[src/rtl/scpad_rd_arbiter_if.sv]
// Scratchpad read-path arbiter bus: requester side, bank/xbar side,
// crossbar return path and flush/drain control.
interface scpad_rd_arbiter_if #(
  parameter int NUM_REQ      = 3,
  parameter int SRC_W        = 3,
  parameter int ROW_W        = 8,
  parameter int NUM_COLS     = 32,
  parameter int MAX_INFLIGHT = 4
);
  localparam int INF_W = $clog2(MAX_INFLIGHT + 1);

  logic [NUM_REQ-1:0]          req_valid;
  logic [NUM_REQ-1:0]          req_ready;
  logic [NUM_REQ*ROW_W-1:0]    req_row;
  logic [NUM_REQ*NUM_COLS-1:0] req_mask;
  logic                        wr_busy;
  logic                        flush_req;
  logic                        flush_done;
  logic                        spad_req_valid;
  logic [ROW_W-1:0]            spad_req_row;
  logic [SRC_W-1:0]            spad_req_src;
  logic [NUM_COLS-1:0]         spad_req_mask;
  logic                        res_valid;
  logic [SRC_W-1:0]            res_src;
  logic [NUM_REQ-1:0]          rsp_valid;
  logic [NUM_REQ-1:0]          rsp_ready;
  logic                        r_stall;
  logic [INF_W-1:0]            inflight;
  logic                        busy;

  modport slave (
    input  req_valid, req_row, req_mask,
    input  wr_busy, flush_req,
    input  res_valid, res_src, rsp_ready,
    output req_ready, flush_done,
    output spad_req_valid, spad_req_row,
    output spad_req_src, spad_req_mask,
    output rsp_valid, r_stall, inflight, busy
  );

  modport master (
    output req_valid, req_row, req_mask,
    output wr_busy, flush_req,
    output res_valid, res_src, rsp_ready,
    input  req_ready, flush_done,
    input  spad_req_valid, spad_req_row,
    input  spad_req_src, spad_req_mask,
    input  rsp_valid, r_stall, inflight, busy
  );
endinterface

[src/rtl/scpad_rd_arbiter.sv]
// Round-robin read-port arbiter for one scratchpad: grants, tags by src,
// tracks in-flight reads, routes returns and handles flush/drain.
module scpad_rd_arbiter #(
  parameter int NUM_REQ      = 3,
  parameter int SRC_W        = 3,
  parameter int ROW_W        = 8,
  parameter int NUM_COLS     = 32,
  parameter int XBAR_LATENCY = 2,
  parameter int MAX_INFLIGHT = 4
) (
  input logic              clk,
  input logic              n_rst,
  scpad_rd_arbiter_if.slave bus
);
  localparam int INF_W = $clog2(MAX_INFLIGHT + 1);

  typedef enum logic [1:0] {
    IDLE,
    RUN,
    DRAIN,
    DONE
  } state_e;

  state_e              state_q, state_d;
  logic [SRC_W-1:0]    rr_q, rr_d;
  logic [INF_W-1:0]    inf_q, inf_d;
  logic                sv_q, sv_d;
  logic [ROW_W-1:0]    row_q, row_d;
  logic [SRC_W-1:0]    src_q, src_d;
  logic [NUM_COLS-1:0] mask_q, mask_d;

  logic                src_ok, rdy_sel, stall, cmpl;
  logic                can_issue, accept;
  logic                hi_vld, lo_vld, gnt_vld;
  logic [SRC_W-1:0]    hi_gnt, lo_gnt, gnt;
  logic [ROW_W-1:0]    row_sel;
  logic [NUM_COLS-1:0] mask_sel;

  // Route the crossbar return by tag; unknown tags never stall or complete
  always_comb begin
    src_ok        = 1'b0;
    rdy_sel       = 1'b0;
    bus.rsp_valid = '0;
    for (int i = 0; i < NUM_REQ; i++) begin
      if (bus.res_src == SRC_W'(i)) begin
        src_ok           = 1'b1;
        rdy_sel          = bus.rsp_ready[i];
        bus.rsp_valid[i] = bus.res_valid;
      end
    end
    stall = bus.res_valid && src_ok && !rdy_sel;
    cmpl  = bus.res_valid && src_ok && rdy_sel;
  end

  // Rotating-priority pick: lowest index at/above rr pointer, else wrap
  always_comb begin
    hi_vld = 1'b0;
    hi_gnt = '0;
    lo_vld = 1'b0;
    lo_gnt = '0;
    for (int i = NUM_REQ - 1; i >= 0; i--) begin
      if (bus.req_valid[i] && SRC_W'(i) >= rr_q) begin
        hi_vld = 1'b1;
        hi_gnt = SRC_W'(i);
      end
      if (bus.req_valid[i]) begin
        lo_vld = 1'b1;
        lo_gnt = SRC_W'(i);
      end
    end
    gnt_vld = hi_vld || lo_vld;
    gnt     = hi_vld ? hi_gnt : lo_gnt;
  end

  // Issue qualification, ready fan-out and payload mux for the winner
  always_comb begin
    can_issue = (state_q == RUN) && !bus.wr_busy && !stall &&
                (inf_q < INF_W'(MAX_INFLIGHT));
    accept    = can_issue && gnt_vld;
    row_sel   = '0;
    mask_sel  = '0;
    bus.req_ready = '0;
    for (int i = 0; i < NUM_REQ; i++) begin
      if (gnt == SRC_W'(i)) begin
        row_sel  = bus.req_row[i*ROW_W +: ROW_W];
        mask_sel = bus.req_mask[i*NUM_COLS +: NUM_COLS];
        bus.req_ready[i] = accept;
      end
    end
  end

  // Next values for issue register, rr pointer and in-flight counter
  always_comb begin
    sv_d   = sv_q;
    row_d  = row_q;
    src_d  = src_q;
    mask_d = mask_q;
    rr_d   = rr_q;
    inf_d  = inf_q;
    if (!stall) begin
      sv_d = accept;
      if (accept) begin
        row_d  = row_sel;
        src_d  = gnt;
        mask_d = mask_sel;
      end
    end
    if (accept) begin
      rr_d = (gnt == SRC_W'(NUM_REQ - 1)) ? '0 : gnt + SRC_W'(1);
    end
    unique case ({accept, cmpl})
      2'b10:   inf_d = inf_q + INF_W'(1);
      2'b01:   inf_d = (inf_q == '0) ? '0 : inf_q - INF_W'(1);
      default: inf_d = inf_q;
    endcase
  end

  // Flush sequencing: stop granting, wait for empty path, pulse done
  always_comb begin
    state_d = state_q;
    unique case (state_q)
      IDLE:  if (!bus.flush_req) state_d = RUN;
      RUN:   if (bus.flush_req) state_d = DRAIN;
      DRAIN: if (inf_q == '0 && !sv_q) state_d = DONE;
      DONE:  state_d = bus.flush_req ? IDLE : RUN;
      default: state_d = IDLE;
    endcase
  end

  // State registers; reset discards everything in flight
  always_ff @(posedge clk or negedge n_rst) begin
    if (!n_rst) begin
      state_q <= IDLE;
      rr_q    <= '0;
      inf_q   <= '0;
      sv_q    <= 1'b0;
      row_q   <= '0;
      src_q   <= '0;
      mask_q  <= '0;
    end else begin
      state_q <= state_d;
      rr_q    <= rr_d;
      inf_q   <= inf_d;
      sv_q    <= sv_d;
      row_q   <= row_d;
      src_q   <= src_d;
      mask_q  <= mask_d;
    end
  end

  assign bus.spad_req_valid = sv_q;
  assign bus.spad_req_row   = row_q;
  assign bus.spad_req_src   = src_q;
  assign bus.spad_req_mask  = mask_q;
  assign bus.r_stall        = stall;
  assign bus.flush_done     = (state_q == DONE);
  assign bus.inflight       = inf_q;
  assign bus.busy           = (inf_q != '0) || sv_q;

  a_no_underflow: assert property (
    @(posedge clk) disable iff (!n_rst) !(cmpl && inf_q == '0)
  );
endmodule

[src/flat_wrapper.sv]
// flat-port wrapper written by rule: the top's interface ports become plain ports
module scpad_rd_arbiter_flat 
#(
  parameter int NUM_REQ      = 3,
  parameter int SRC_W        = 3,
  parameter int ROW_W        = 8,
  parameter int NUM_COLS     = 32,
  parameter int XBAR_LATENCY = 2,
  parameter int MAX_INFLIGHT = 4
)
  (clk, n_rst, bus_req_valid, bus_req_row, bus_req_mask, bus_wr_busy, bus_flush_req, bus_res_valid, bus_res_src, bus_rsp_ready, bus_req_ready, bus_flush_done, bus_spad_req_valid, bus_spad_req_row, bus_spad_req_src, bus_spad_req_mask, bus_rsp_valid, bus_r_stall, bus_inflight, bus_busy);
  scpad_rd_arbiter_if #(.NUM_REQ(NUM_REQ), .SRC_W(SRC_W), .ROW_W(ROW_W), .NUM_COLS(NUM_COLS), .MAX_INFLIGHT(MAX_INFLIGHT)) bus_i ();
  input logic clk;
  input logic n_rst;
  input wire logic [$bits(bus_i.req_valid)-1:0] bus_req_valid;
  input wire logic [$bits(bus_i.req_row)-1:0] bus_req_row;
  input wire logic [$bits(bus_i.req_mask)-1:0] bus_req_mask;
  input wire logic [$bits(bus_i.wr_busy)-1:0] bus_wr_busy;
  input wire logic [$bits(bus_i.flush_req)-1:0] bus_flush_req;
  input wire logic [$bits(bus_i.res_valid)-1:0] bus_res_valid;
  input wire logic [$bits(bus_i.res_src)-1:0] bus_res_src;
  input wire logic [$bits(bus_i.rsp_ready)-1:0] bus_rsp_ready;
  output wire logic [$bits(bus_i.req_ready)-1:0] bus_req_ready;
  output wire logic [$bits(bus_i.flush_done)-1:0] bus_flush_done;
  output wire logic [$bits(bus_i.spad_req_valid)-1:0] bus_spad_req_valid;
  output wire logic [$bits(bus_i.spad_req_row)-1:0] bus_spad_req_row;
  output wire logic [$bits(bus_i.spad_req_src)-1:0] bus_spad_req_src;
  output wire logic [$bits(bus_i.spad_req_mask)-1:0] bus_spad_req_mask;
  output wire logic [$bits(bus_i.rsp_valid)-1:0] bus_rsp_valid;
  output wire logic [$bits(bus_i.r_stall)-1:0] bus_r_stall;
  output wire logic [$bits(bus_i.inflight)-1:0] bus_inflight;
  output wire logic [$bits(bus_i.busy)-1:0] bus_busy;
  assign bus_i.req_valid = bus_req_valid;
  assign bus_i.req_row = bus_req_row;
  assign bus_i.req_mask = bus_req_mask;
  assign bus_i.wr_busy = bus_wr_busy;
  assign bus_i.flush_req = bus_flush_req;
  assign bus_i.res_valid = bus_res_valid;
  assign bus_i.res_src = bus_res_src;
  assign bus_i.rsp_ready = bus_rsp_ready;
  assign bus_req_ready = bus_i.req_ready;
  assign bus_flush_done = bus_i.flush_done;
  assign bus_spad_req_valid = bus_i.spad_req_valid;
  assign bus_spad_req_row = bus_i.spad_req_row;
  assign bus_spad_req_src = bus_i.spad_req_src;
  assign bus_spad_req_mask = bus_i.spad_req_mask;
  assign bus_rsp_valid = bus_i.rsp_valid;
  assign bus_r_stall = bus_i.r_stall;
  assign bus_inflight = bus_i.inflight;
  assign bus_busy = bus_i.busy;
  scpad_rd_arbiter #(.NUM_REQ(NUM_REQ), .SRC_W(SRC_W), .ROW_W(ROW_W), .NUM_COLS(NUM_COLS), .XBAR_LATENCY(XBAR_LATENCY), .MAX_INFLIGHT(MAX_INFLIGHT)) u_core (.clk(clk), .n_rst(n_rst), .bus(bus_i));
endmodule
[config.mk]
export PLATFORM = asap7
export DESIGN_NAME = scpad_rd_arbiter_flat
export DESIGN_NICKNAME = d
export VERILOG_FILES = /design/src/rtl/scpad_rd_arbiter_if.sv /design/src/rtl/scpad_rd_arbiter.sv /design/src/flat_wrapper.sv
export SDC_FILE = /design/constraint.sdc
export NUM_CORES = 1
export LEC_CHECK = 0
export BUFFER_PORTS_ARGS = -buffer_cell BUFx2_ASAP7_75t_R
export CAP_MARGIN = 40
export CORE_ASPECT_RATIO = 1.5
export CORE_UTILIZATION = 45
export CORNER = WC
export DETAILED_ROUTE_END_ITERATION = 8
export GPL_TIMING_DRIVEN = 1
export PLACE_DENSITY = 0.87
export SYNTH_ARGS = -nofsm -noshare
export SYNTH_HDL_FRONTEND = slang
export SYNTH_SLANG_ARGS = --single-unit
[constraint.sdc]
# times in ps, capacitances in fF
create_clock -name clk -period 455 [get_ports clk]
set_input_delay 91 -clock clk [delete_from_list [all_inputs] [get_ports clk]]
set_output_delay 91 -clock clk [all_outputs]
set_load 0.5 [all_outputs]
== Yosys cells after proc, flatten, opt, wreduce, memory -nomap -nowiden ==
Index checks and enable logic that the tools add are counted.
Widths: inputs -> output; s select.

* $add $sub $neg: 3
* Multiply operators: 0
* Divide/modulo/power cells: 0
* $lt $le $gt $ge: 4
* Equality and inequality tests: 12
* Shifts and indexed selects: 0
* Muxes and demuxes: 39
* Bitwise logic cells: 1
* Reduce and logical (&&, ||, !) cells: 25

{| class="wikitable"
|+ Operators with widths
! kind !! number
|-
| $mux 32 || 3
|-
| $mux 8 || 3
|-
| $mux 2 || 10
|-
| $mux 1 || 19
|-
| $logic_and 1x1->1 || 11
|-
| $logic_not 3->1 || 3
|-
| $pmux 2 s4 || 1
|-
| $add 3x1->3 const B || 2
|-
| $eq 2x2->1 const B || 3
|-
| $eq 3x1->1 const B || 2
|-
| $eq 3x2->1 const B || 2
|-
| $ge 1x3->1 const A || 2
|-
| $mux 3 || 2
|-
| $pmux 3 s2 || 1
|-
| $eq 2x1->1 const B || 2
|-
| $logic_not 1->1 || 4
|-
| $ne 2x2->1 const B || 2
|-
| $ge 2x3->1 const A || 1
|-
| $lt 3x3->1 const B || 1
|-
| $reduce_and 3->1 || 1
|-
| $reduce_bool 3->1 || 1
|-
| $sub 3x1->3 const B || 1
|-
| $logic_not 2->1 || 1
|-
| $logic_or 1x1->1 || 2
|-
| other kinds (4) || 4
|}

* Flip-flop bits (word level): 52
* Latch bits: 0
* Memory bits (writable): 0
* ROM bits: 0
* Input bits: 134
* Logic and storage cells: 91
* Memories kept: 0

== Logic depth before layout (Yosys ltp) ==
Gate-level depths: netlist of the first run.

* Word-level depth: 12
* Mapped depth: 8
* Gate-level depth less buffers: 6

== Worst setup path after synthesis of the first run ==
OpenSTA, ideal clock, no wires.

* Path type: input-to-output
* Start: in bus_rsp_ready[1]
* End: out bus_req_ready[1]
* Arrival: 339.9 ps
* Data required time: 364.0 ps
* Path slack: 24.1 ps
* Cell stages on the path: 7
* Cells stage by stage: OA21x2 OR3x1 AO21x2 INVx2 BUFx2 OR3x1 INVx1

* Cells in the longest elaborated chain, start to end: 9

{| class="wikitable"
|+ Ends and longest elaborated chain
! what !! line !! source
|-
| from (decl) || flat_wrapper.sv:22 || <nowiki>input wire logic [$bits(bus_i.rsp_ready)-1:0] bus_rsp_ready;</nowiki>
|-
| $mux 1 (2 in a row) || scpad_rd_arbiter.sv:45 || <nowiki>if (bus.res_src == SRC_W'(i)) begin</nowiki>
|-
| $logic_not 1->1 || scpad_rd_arbiter.sv:51 || <nowiki>stall = bus.res_valid && src_ok && !rdy_sel;</nowiki>
|-
| $logic_and 1x1->1 || scpad_rd_arbiter.sv:51 ||
|-
| $logic_not 1->1 || scpad_rd_arbiter.sv:77 || <nowiki>can_issue = (state_q == RUN) && !bus.wr_busy && !stall &&</nowiki>
|-
| $logic_and 1x1->1 (2 in a row) || scpad_rd_arbiter.sv:77 ||
|-
| $logic_and 1x1->1 || scpad_rd_arbiter.sv:79 || <nowiki>accept = can_issue && gnt_vld;</nowiki>
|-
| $mux 1 || scpad_rd_arbiter.sv:84 || <nowiki>if (gnt == SRC_W'(i)) begin</nowiki>
|-
| to (decl) || flat_wrapper.sv:23 || <nowiki>output wire logic [$bits(bus_i.req_ready)-1:0] bus_req_ready;</nowiki>
|}

Every way passes these cells.

== Final worst setup path of the first run ==
* Start: reg u_core.inf_q[2], in the netlist u_core.bus.inflight[2]
* End: out bus_req_ready[0]

* Cells in the longest elaborated chain, start to end: 4

{| class="wikitable"
|+ Ends and longest elaborated chain
! what !! line !! source
|-
| from (decl) || scpad_rd_arbiter.sv:26 || <nowiki>logic [INF_W-1:0] inf_q, inf_d;</nowiki>
|-
| from (signal assigned) || scpad_rd_arbiter.sv:143 || <nowiki>inf_q <= inf_d;</nowiki>
|-
| $lt 3x3->1 || scpad_rd_arbiter.sv:78 || <nowiki>(inf_q < INF_W'(MAX_INFLIGHT));</nowiki>
|-
| $logic_and 1x1->1 || scpad_rd_arbiter.sv:77 ||
|-
| $logic_and 1x1->1 || scpad_rd_arbiter.sv:79 ||
|-
| $mux 1 || scpad_rd_arbiter.sv:84 ||
|}

Every way passes these cells.

==> key figures, run 1 <==
Floorplanning
  • Starting Density: 0.461
  • Die area: ~170 sq um
  • Num ports: between 150 and 200
  • # rows: slightly below 50
  • Die Y: ~15 um
  • Die width: approximately 11 um
  • Core area: between 100 and 150 sq um

Finish
  • Nets: around 780
  • Layout area overhead: 35.9%
  • Layout cell share with drive strength beyond 1: 0.515
  • # diodes: 0
  • Fin cells: approximately 750
  • Fin area: 73.8 sq um

Critical path
  • Crit path launch type: flip-flop
  • Worst path max stage delay: approximately 110 ps
  • Cells on worst reg2reg path: 9
  • Crit Path Class: reg -> out
  • Crit. End Element: output port
  • Reg2Reg Launch Point: u_core.bus.spad_req_src[0]$_DFFE_PN0P_
  • Worst flop-to-flop path endpoint: u_core.bus.spad_req_row[0]$_DFFE_PN0P_
  • CP Data Required Time: around 360 ps
  • Crit path buffers/inverters: 2
  • Worst reg2reg setup slack: 15 ps
  • Family with the most delay on the worst path: simple AND/OR/NAND/NOR gates
  • Worst path cell trace: INVx3 -> OR4x1 -> NOR2x1 -> AND4x2 -> BUFx3
  • Crit path max fanout: 3
  • Arrival time worst endpoint: 392 ps
  • Slowest CP cell: DFFASRHQNx1

STA
  • Worst rel slew slack: 0.423
  • Final count of pins violating max slew: 0
  • Fin crit period: ~480 ps
  • Final Hold Vio Count: 0
  • TNS Setup: -73.6 ps
  • Slew of the pin with the lowest slew margin: between 150 and 200 ps
  • Final Setup Violations: 3
  • Final WS setup: -27.5 ps
  • Final hold slack: roughly 26 ps
  • RSZ-0062 raised after global routing: yes
  • FMAX: about 2100 MHz
  • Clock skew: roughly 6.7 ps
  • Period utilization: 1.06

Pwr
  • Maximum VDD drop: between 0.002 and 0.0025 V
  • P per Cell Area: 7530 nW/um^2
  • Switching share of total power: 0.365
  • Leak: roughly 0.76 uW
  • Sequential power share: 0.361
  • Combinational share of power: 0.527
  • Switch Pwr: approximately 200 uW
  • Internal Power: approximately 350 uW
  • Clock power share: 0.112

Routing
  • DR pass1 iterations: 4
  • Routed length per instance: approximately 2.1 um
  • DR vias/cell: between 6 and 7
  • Residual DRC: 0
  • Vias: just over 5,000
  • Initial DRC count: between 100 and 150
  • Routed WL: about 1.6 mm
  • Antenna-violating nets left: 0

Synthesis
  • Ys Warns: 1
  • Post-synth cell types: between 40 and 50
  • Async set or reset register ratio after synthesis: 1.00
  • Synthesized area per cell: 0.134 sq um
  • Synth Register Bits: 49
  • Cells after synthesis: 407
  • Sequential share of the synthesized area: 0.342
  • Mapped Area: ~54 sq um
  • Main synth FF type: DFFASRHQNx1

Global route
  • Total gr overflow: 0
  • Vias in the first global route: around 5,000
  • Grt M2 use: 0.205
  • All-Layer GR Usage: 0.109
  • M3 Resource Use GR: 0.235
  • M4 Track Usage GR: 0.0325
  • First-pass GRT wire length: 2.44 mm
  • Most Crowded Layer GR: M3
  • Largest net degree at the start of global routing: 40

CTS
  • CTS tree: done
  • Clock-pin slew of the registers on the worst-case setup and hold paths: between 40 and 50 ps
  • Clk sink count: 49
  • Worst-Skew Late Latency: between 80 and 90 ps
  • Root Buffer: BUFx4
  • H-Tree Depth: 2
  • CTS buffer count: 5
  • Worst-case clock buffer depth: 2

Placement
  • DP Cell Count: about 720
  • Setup WS pre-CTS: -5.47 ps
  • HPWL Detailed: approximately 1.2 mm
  • RD Place Congestion: approximately 0.61
  • I/O Buffers: approximately 190
  • DP Area: a little over 70 sq um

Worst hold path
  • Type of the most critical hold path: in -> async

Outcome
  • Failing checks: negative setup slack
  • Status: finished, violations left

Job
  • Maxcap violations: 0
[timing repair]
item,CTS,global route
setup endpoints to repair,3,9
endpoints found under the hold margin,0,0
resized for setup,6,3
setup buffers,12,5
pin swaps,7,6
hold buffers,0,0
[cell type report]
type | count | area (sq um)
fillers | 617 | 44.0
multi-input cells | 227 | 28.2
flip-flops and latches | 49 | 18.6
repair buffers | 228 | 17.1
inverters | 86 | 3.91
well taps | 98 | 2.86
tie cells | 50 | 2.19
clock buffers | 7 | 0.889
clock inverters | 1 | 0.102
[how the worst max path moves through the flow]
stage,start,depth (start not counted),end
3_5_place_dp,bus_res_src[1],8,u_core.bus.spad_req_mask[22]$_DFFE_PN0P_
2_1_floorplan,bus_rsp_ready[1],7,bus_req_ready[1]
4_1_cts,u_core.bus.inflight[2]$_DFFE_PN0P_,5,bus_req_ready[1]
6_report,u_core.bus.inflight[2]$_DFFE_PN0P_,5,bus_req_ready[0]
5_1_grt,u_core.bus.inflight[2]$_DFFE_PN0P_,5,bus_req_ready[1]
3_3_place_gp,bus_res_src[1],8,u_core.bus.spad_req_mask[19]$_DFFE_PN0P_
[metrics by stage]
| stage | total power, uW | utilization |
|---|---|---|
| after CTS | 555 | 0.623 |
| final | 556 | 0.626 |
| after detailed placement | 485 | 0.605 |
| after global routing | 578 | 0.626 |
| after floorplan | 394 | - |
| after global placement | 478 | 0.605 |
[power groups by stage]
stage	Combinational, uW	Sequential (uW)	Clock, uW
2_1_floorplan	193	201	0
3_3_place_gp	273	204	0
3_5_place_dp	279	206	0
4_1_cts	291	201	63.2
5_1_grt	308	204	66.2
6_report	293	201	62.4
[routing by layer]
layer / up-vias / wire, um / share of wire
M4: 115 / 167 / 0.11
M2: 2655 / 448 / 0.29
M3: 422 / 803 / 0.52
M5: 0 / 133 / 0.086
M1: 1910 / - / -
M6: 0 / 0 / 0
M7: - / 0 / 0
[layout by cell type, fill, tap and decap left out, types with 2 or more instances in the layout]
cell | Yosys | final
BUFx2 | 28 | 213
AOI21x1 | 2 | 2
AND4x1 | 4 | 4
OA211x2 | 55 | 55
AO21x1 | 7 | 7
OAI22x1 | 29 | 29
OR4x1 | 2 | 2
AOI211x1 | 29 | 29
AND3x1 | 3 | 2
OA21x2 | 16 | 16
INVx1 | 81 | 80
AO32x1 | 12 | 12
NOR2x1 | 5 | 5
OAI21x1 | 3 | 3
TIEHIx1 | 1 | 49
OR2x2 | 2 | 2
BUFx6f | 5 | 4
BUFx4 | 0 | 5
DFFASRHQNx1 | 49 | 49
INVx3 | 1 | 2
BUFx5 | 1 | 2
AND2x2 | 4 | 4
BUFx3 | 7 | 9
AO221x2 | 9 | 9
OR3x1 | 29 | 29
INVx2 | 3 | 3
AO221x1 | 4 | 4
[synth_stat cells, types with 2 or more instances]
cell,number,area share
OR2x2,2,0.0032
OAI22x1,29,0.078
DFFASRHQNx1,49,0.34
AOI211x1,29,0.093
BUFx2,28,0.038
AO221x1,4,0.011
OA211x2,55,0.12
AND3x1,3,0.0048
BUFx4f,2,0.0043
OR3x1,29,0.047
OR4x1,2,0.0038
BUFx6f,5,0.013
OA21x2,16,0.030
AND4x1,4,0.0075
AO32x1,12,0.026
AOI21x1,2,0.0043
AND2x2,4,0.0064
NOR2x1,5,0.0080
AO221x2,9,0.027
BUFx3,7,0.011
INVx1,81,0.065
OAI21x1,3,0.0064
AO21x1,7,0.011
INVx2,3,0.0032
[flip-flops by register name, indices dropped and copies added, names as in the netlist]
name	flops
u_core.bus.spad_req_row	8
u_core.bus.spad_req_mask	32
u_core.bus.inflight	3
u_core.rr_q	1
u_core.state_q	2
u_core.bus.spad_req_valid	1
u_core.bus.spad_req_src	2
[worst register-to-register path, stage by stage (launching register included)]
cell	delay [ps]
DFFASRHQNx1	99
BUFx6f	38
INVx4	15
AOI21x1	20
OAI21x1	32
BUFx2	37
BUFx2	30
BUFx6f	53
AOI211x1	57
OAI22x1	29
[logic make-up after synthesis]
kind of cell,after synthesis,share of synthesized area
buffers and inverters,129,0.140
xor gates and xnor gates,1,0.00295
and+or+nand+nor,56,0.0971
other,2,0.00161
DFF,49,0.342
AOI/OAI and AO/OA,170,0.417
Note: power is estimated with default switching activity, not from simulation.
==> run 2, diff against run 1 <==
--- a/config.mk
+++ b/config.mk
@@ -10,6 +10,7 @@
 export CORE_ASPECT_RATIO = 1.5
 export CORE_UTILIZATION = 45
 export CORNER = WC
+export CTS_BUF_LIST = BUFx2_ASAP7_75t_R
 export DETAILED_ROUTE_END_ITERATION = 8
 export GPL_TIMING_DRIVEN = 1
 export PLACE_DENSITY = 0.87
==> run 2 against run 1 <==
The run still ends with negative setup slack unresolved. Clock skew rose by 5.0 ps. Count of clock-buffer cells in the layout is 2 lower. Total power down 3.0%. Design area fell by 0.20%. Non-clock buffer count grew 4. Largest power group unchanged.
==> key figures, run 2 (same netlist as run 1, synthesis figures left out) <==
STA
  • Slew of the pin with the lowest slew margin: 184 ps
  • Period utilization: 1.09
  • Final WS setup: -38.7 ps
  • FMAX: roughly 2000 MHz
  • Final count of pins violating max slew: 0
  • Fin crit period: 494 ps
  • Final Hold Vio Count: 0
  • RSZ-0062 raised after global routing: yes
  • Final Setup Violations: 3
  • Worst rel slew slack: 0.425
  • Clock skew: ~12 ps
  • TNS Setup: -102 ps

Routing
  • Vias: ~5,100
  • Routed WL: ~1.6 mm
  • Initial DRC count: roughly 140
  • Residual DRC: 0
  • Routed length per instance: between 2 and 2.5 um
  • DR vias/cell: 6.83
  • DR pass1 iterations: 4
  • Antenna-violating nets left: 0

Worst hold path
  • Type of the most critical hold path: in -> async

Critical path
  • Crit Path Class: reg -> out
  • CP Data Required Time: ~360 ps
  • Crit. End Element: output port
  • Arrival time worst endpoint: 403 ps
  • Worst reg2reg setup slack: 7 ps
  • Cells on worst reg2reg path: 8
  • Crit path launch type: flip-flop
  • Crit path max fanout: 3

Floorplanning
  • Num ports: 190
  • Die Y: 15.5 um
  • Core area: around 120 sq um
  • Starting Density: 0.461
  • Die width: approximately 11 um
  • Die area: about 170 sq um
  • # rows: 49

CTS
  • CTS tree: done
  • H-Tree Depth: 2
  • Clk sink count: 49
  • Clock-pin slew of the registers on the worst-case setup and hold paths: about 73 ps
  • Worst-Skew Late Latency: around 88 ps
  • CTS buffer count: 5
  • Post-CTS Hold Fix Bufs: 0
  • Root Buffer: BUFx2
  • Worst-case clock buffer depth: 2

Finish
  • Commonest cells after routing, fill and taps aside: BUFx2, INVx1, OA211x2
  • Layout area overhead: 35.6%
  • Layout cell share with drive strength beyond 1: 0.518
  • Leading cell type in the layout, fill and taps excluded: BUFx2
  • Max reg flops: 32
  • # diodes: 0
  • Fin cells: 750
  • Nets: 785

Global route
  • All-Layer GR Usage: 0.109
  • First-pass GRT wire length: 2.44 mm
  • Vias in the first global route: ~5,000
  • Largest net degree at the start of global routing: 40
  • Total gr overflow: 0

Pwr
  • Maximum VDD drop: between 0.002 and 0.0025 V
  • Leak: 0.760 uW
  • P per Cell Area: between 7000 and 8000 nW/um^2

Outcome
  • Status: finished, violations left
  • Failing checks: negative setup slack

Placement
  • HPWL Detailed: about 1.2 mm
  • RD Place Congestion: approximately 0.61
  • I/O Buffers: 188
  • DP Cell Count: 721

Job
  • Maxcap violations: 0
## run 2: changes by cell type in the layout (fill, tap and decap cells not counted)
cell / previous run / this run
BUFx4: 5 / 0
BUFx6f: 4 / 3
INVx2: 3 / 5
BUFx8: 1 / 0
BUFx2: 213 / 221
BUFx3: 9 / 10
AND3x2: 0 / 1
AND3x4: 1 / 0
## run 2: worst max-delay path, cell delays in order (launching register included)
cell and delay (ps):
DFFASRHQNx1 114, INVx3 18, OR4x1 61, NOR2x1 29, AND4x2 62, BUFx3 29
## run 2: timing repair
item,in CTS,in global routing
resized for setup,4,6
pin swaps,5,7
hold endpoints to repair,0,0
endpoints found under the setup margin,3,37
setup buffers,12,9
## run 2: path summary, 6_finish.rpt
| check | startpoint | to |
|---|---|---|
| max | u_core.bus.inflight[2]$_DFFE_PN0P_ | bus_req_ready[0] |
| min | n_rst | u_core.bus.spad_req_row[4]$_DFFE_PN0P_ |
| max reg2reg | u_core.bus.inflight[2]$_DFFE_PN0P_ | u_core.bus.spad_req_mask[22]$_DFFE_PN0P_ |
| min reg2reg | u_core.bus.spad_req_mask[21]$_DFFE_PN0P_ | u_core.bus.spad_req_mask[21]$_DFFE_PN0P_ |
| max in group asynchronous | n_rst | u_core.bus.spad_req_mask[11]$_DFFE_PN0P_ |
| min in group clk | bus_req_mask[14] | u_core.bus.spad_req_mask[14]$_DFFE_PN0P_ |
## run 2: area by class of cell
cell class / instances / area (sq um)
Timing Repair Buffer: 232 / 17.5
Tie cell: 50 / 2.19
Multi-Input combinational cell: 227 / 28.1
Inverter: 86 / 3.91
Clock buffer: 5 / 0.365
Clock inverter: 3 / 0.219
Tap cell: 98 / 2.86
Sequential cell: 49 / 18.6
Fill cell: 618 / 44.2
## run 2: power breakdown
part           total, uW  internal [uW]  switching, uW
Clock               44.2           11.2           33.0
Combinational        295            156            138
Sequential           201            169           31.8
Total                540            336            203
## run 2: through the flow
| stage | total power (uW) | hold WS, ps | setup WS [ps] | instance area [sq um] | util |
|---|---|---|---|---|---|
| 5_1_grt | 561 | 14.9 | -54.2 | 73.7 | 0.625 |
| 6_report | 540 | 18.0 | -38.7 | 73.7 | 0.625 |
| 3_3_place_gp | 478 | 82.1 | 0.619 | 71.3 | 0.605 |
| 3_5_place_dp | 485 | 82.2 | -5.47 | 71.3 | 0.605 |
| 4_1_cts | 536 | 20.0 | -38.7 | 72.9 | 0.618 |
| 2_1_floorplan | 394 | 62.8 | 24.1 | 56.5 | - |
## run 2: routing by layer
metal,up-vias,track usage,wire (um)
M7,-,0,0
M2,2642,0.205,453
M4,116,0.0325,165
M6,0,0,0
M3,447,0.235,800
M5,0,0.0595,132
M1,1918,-,-
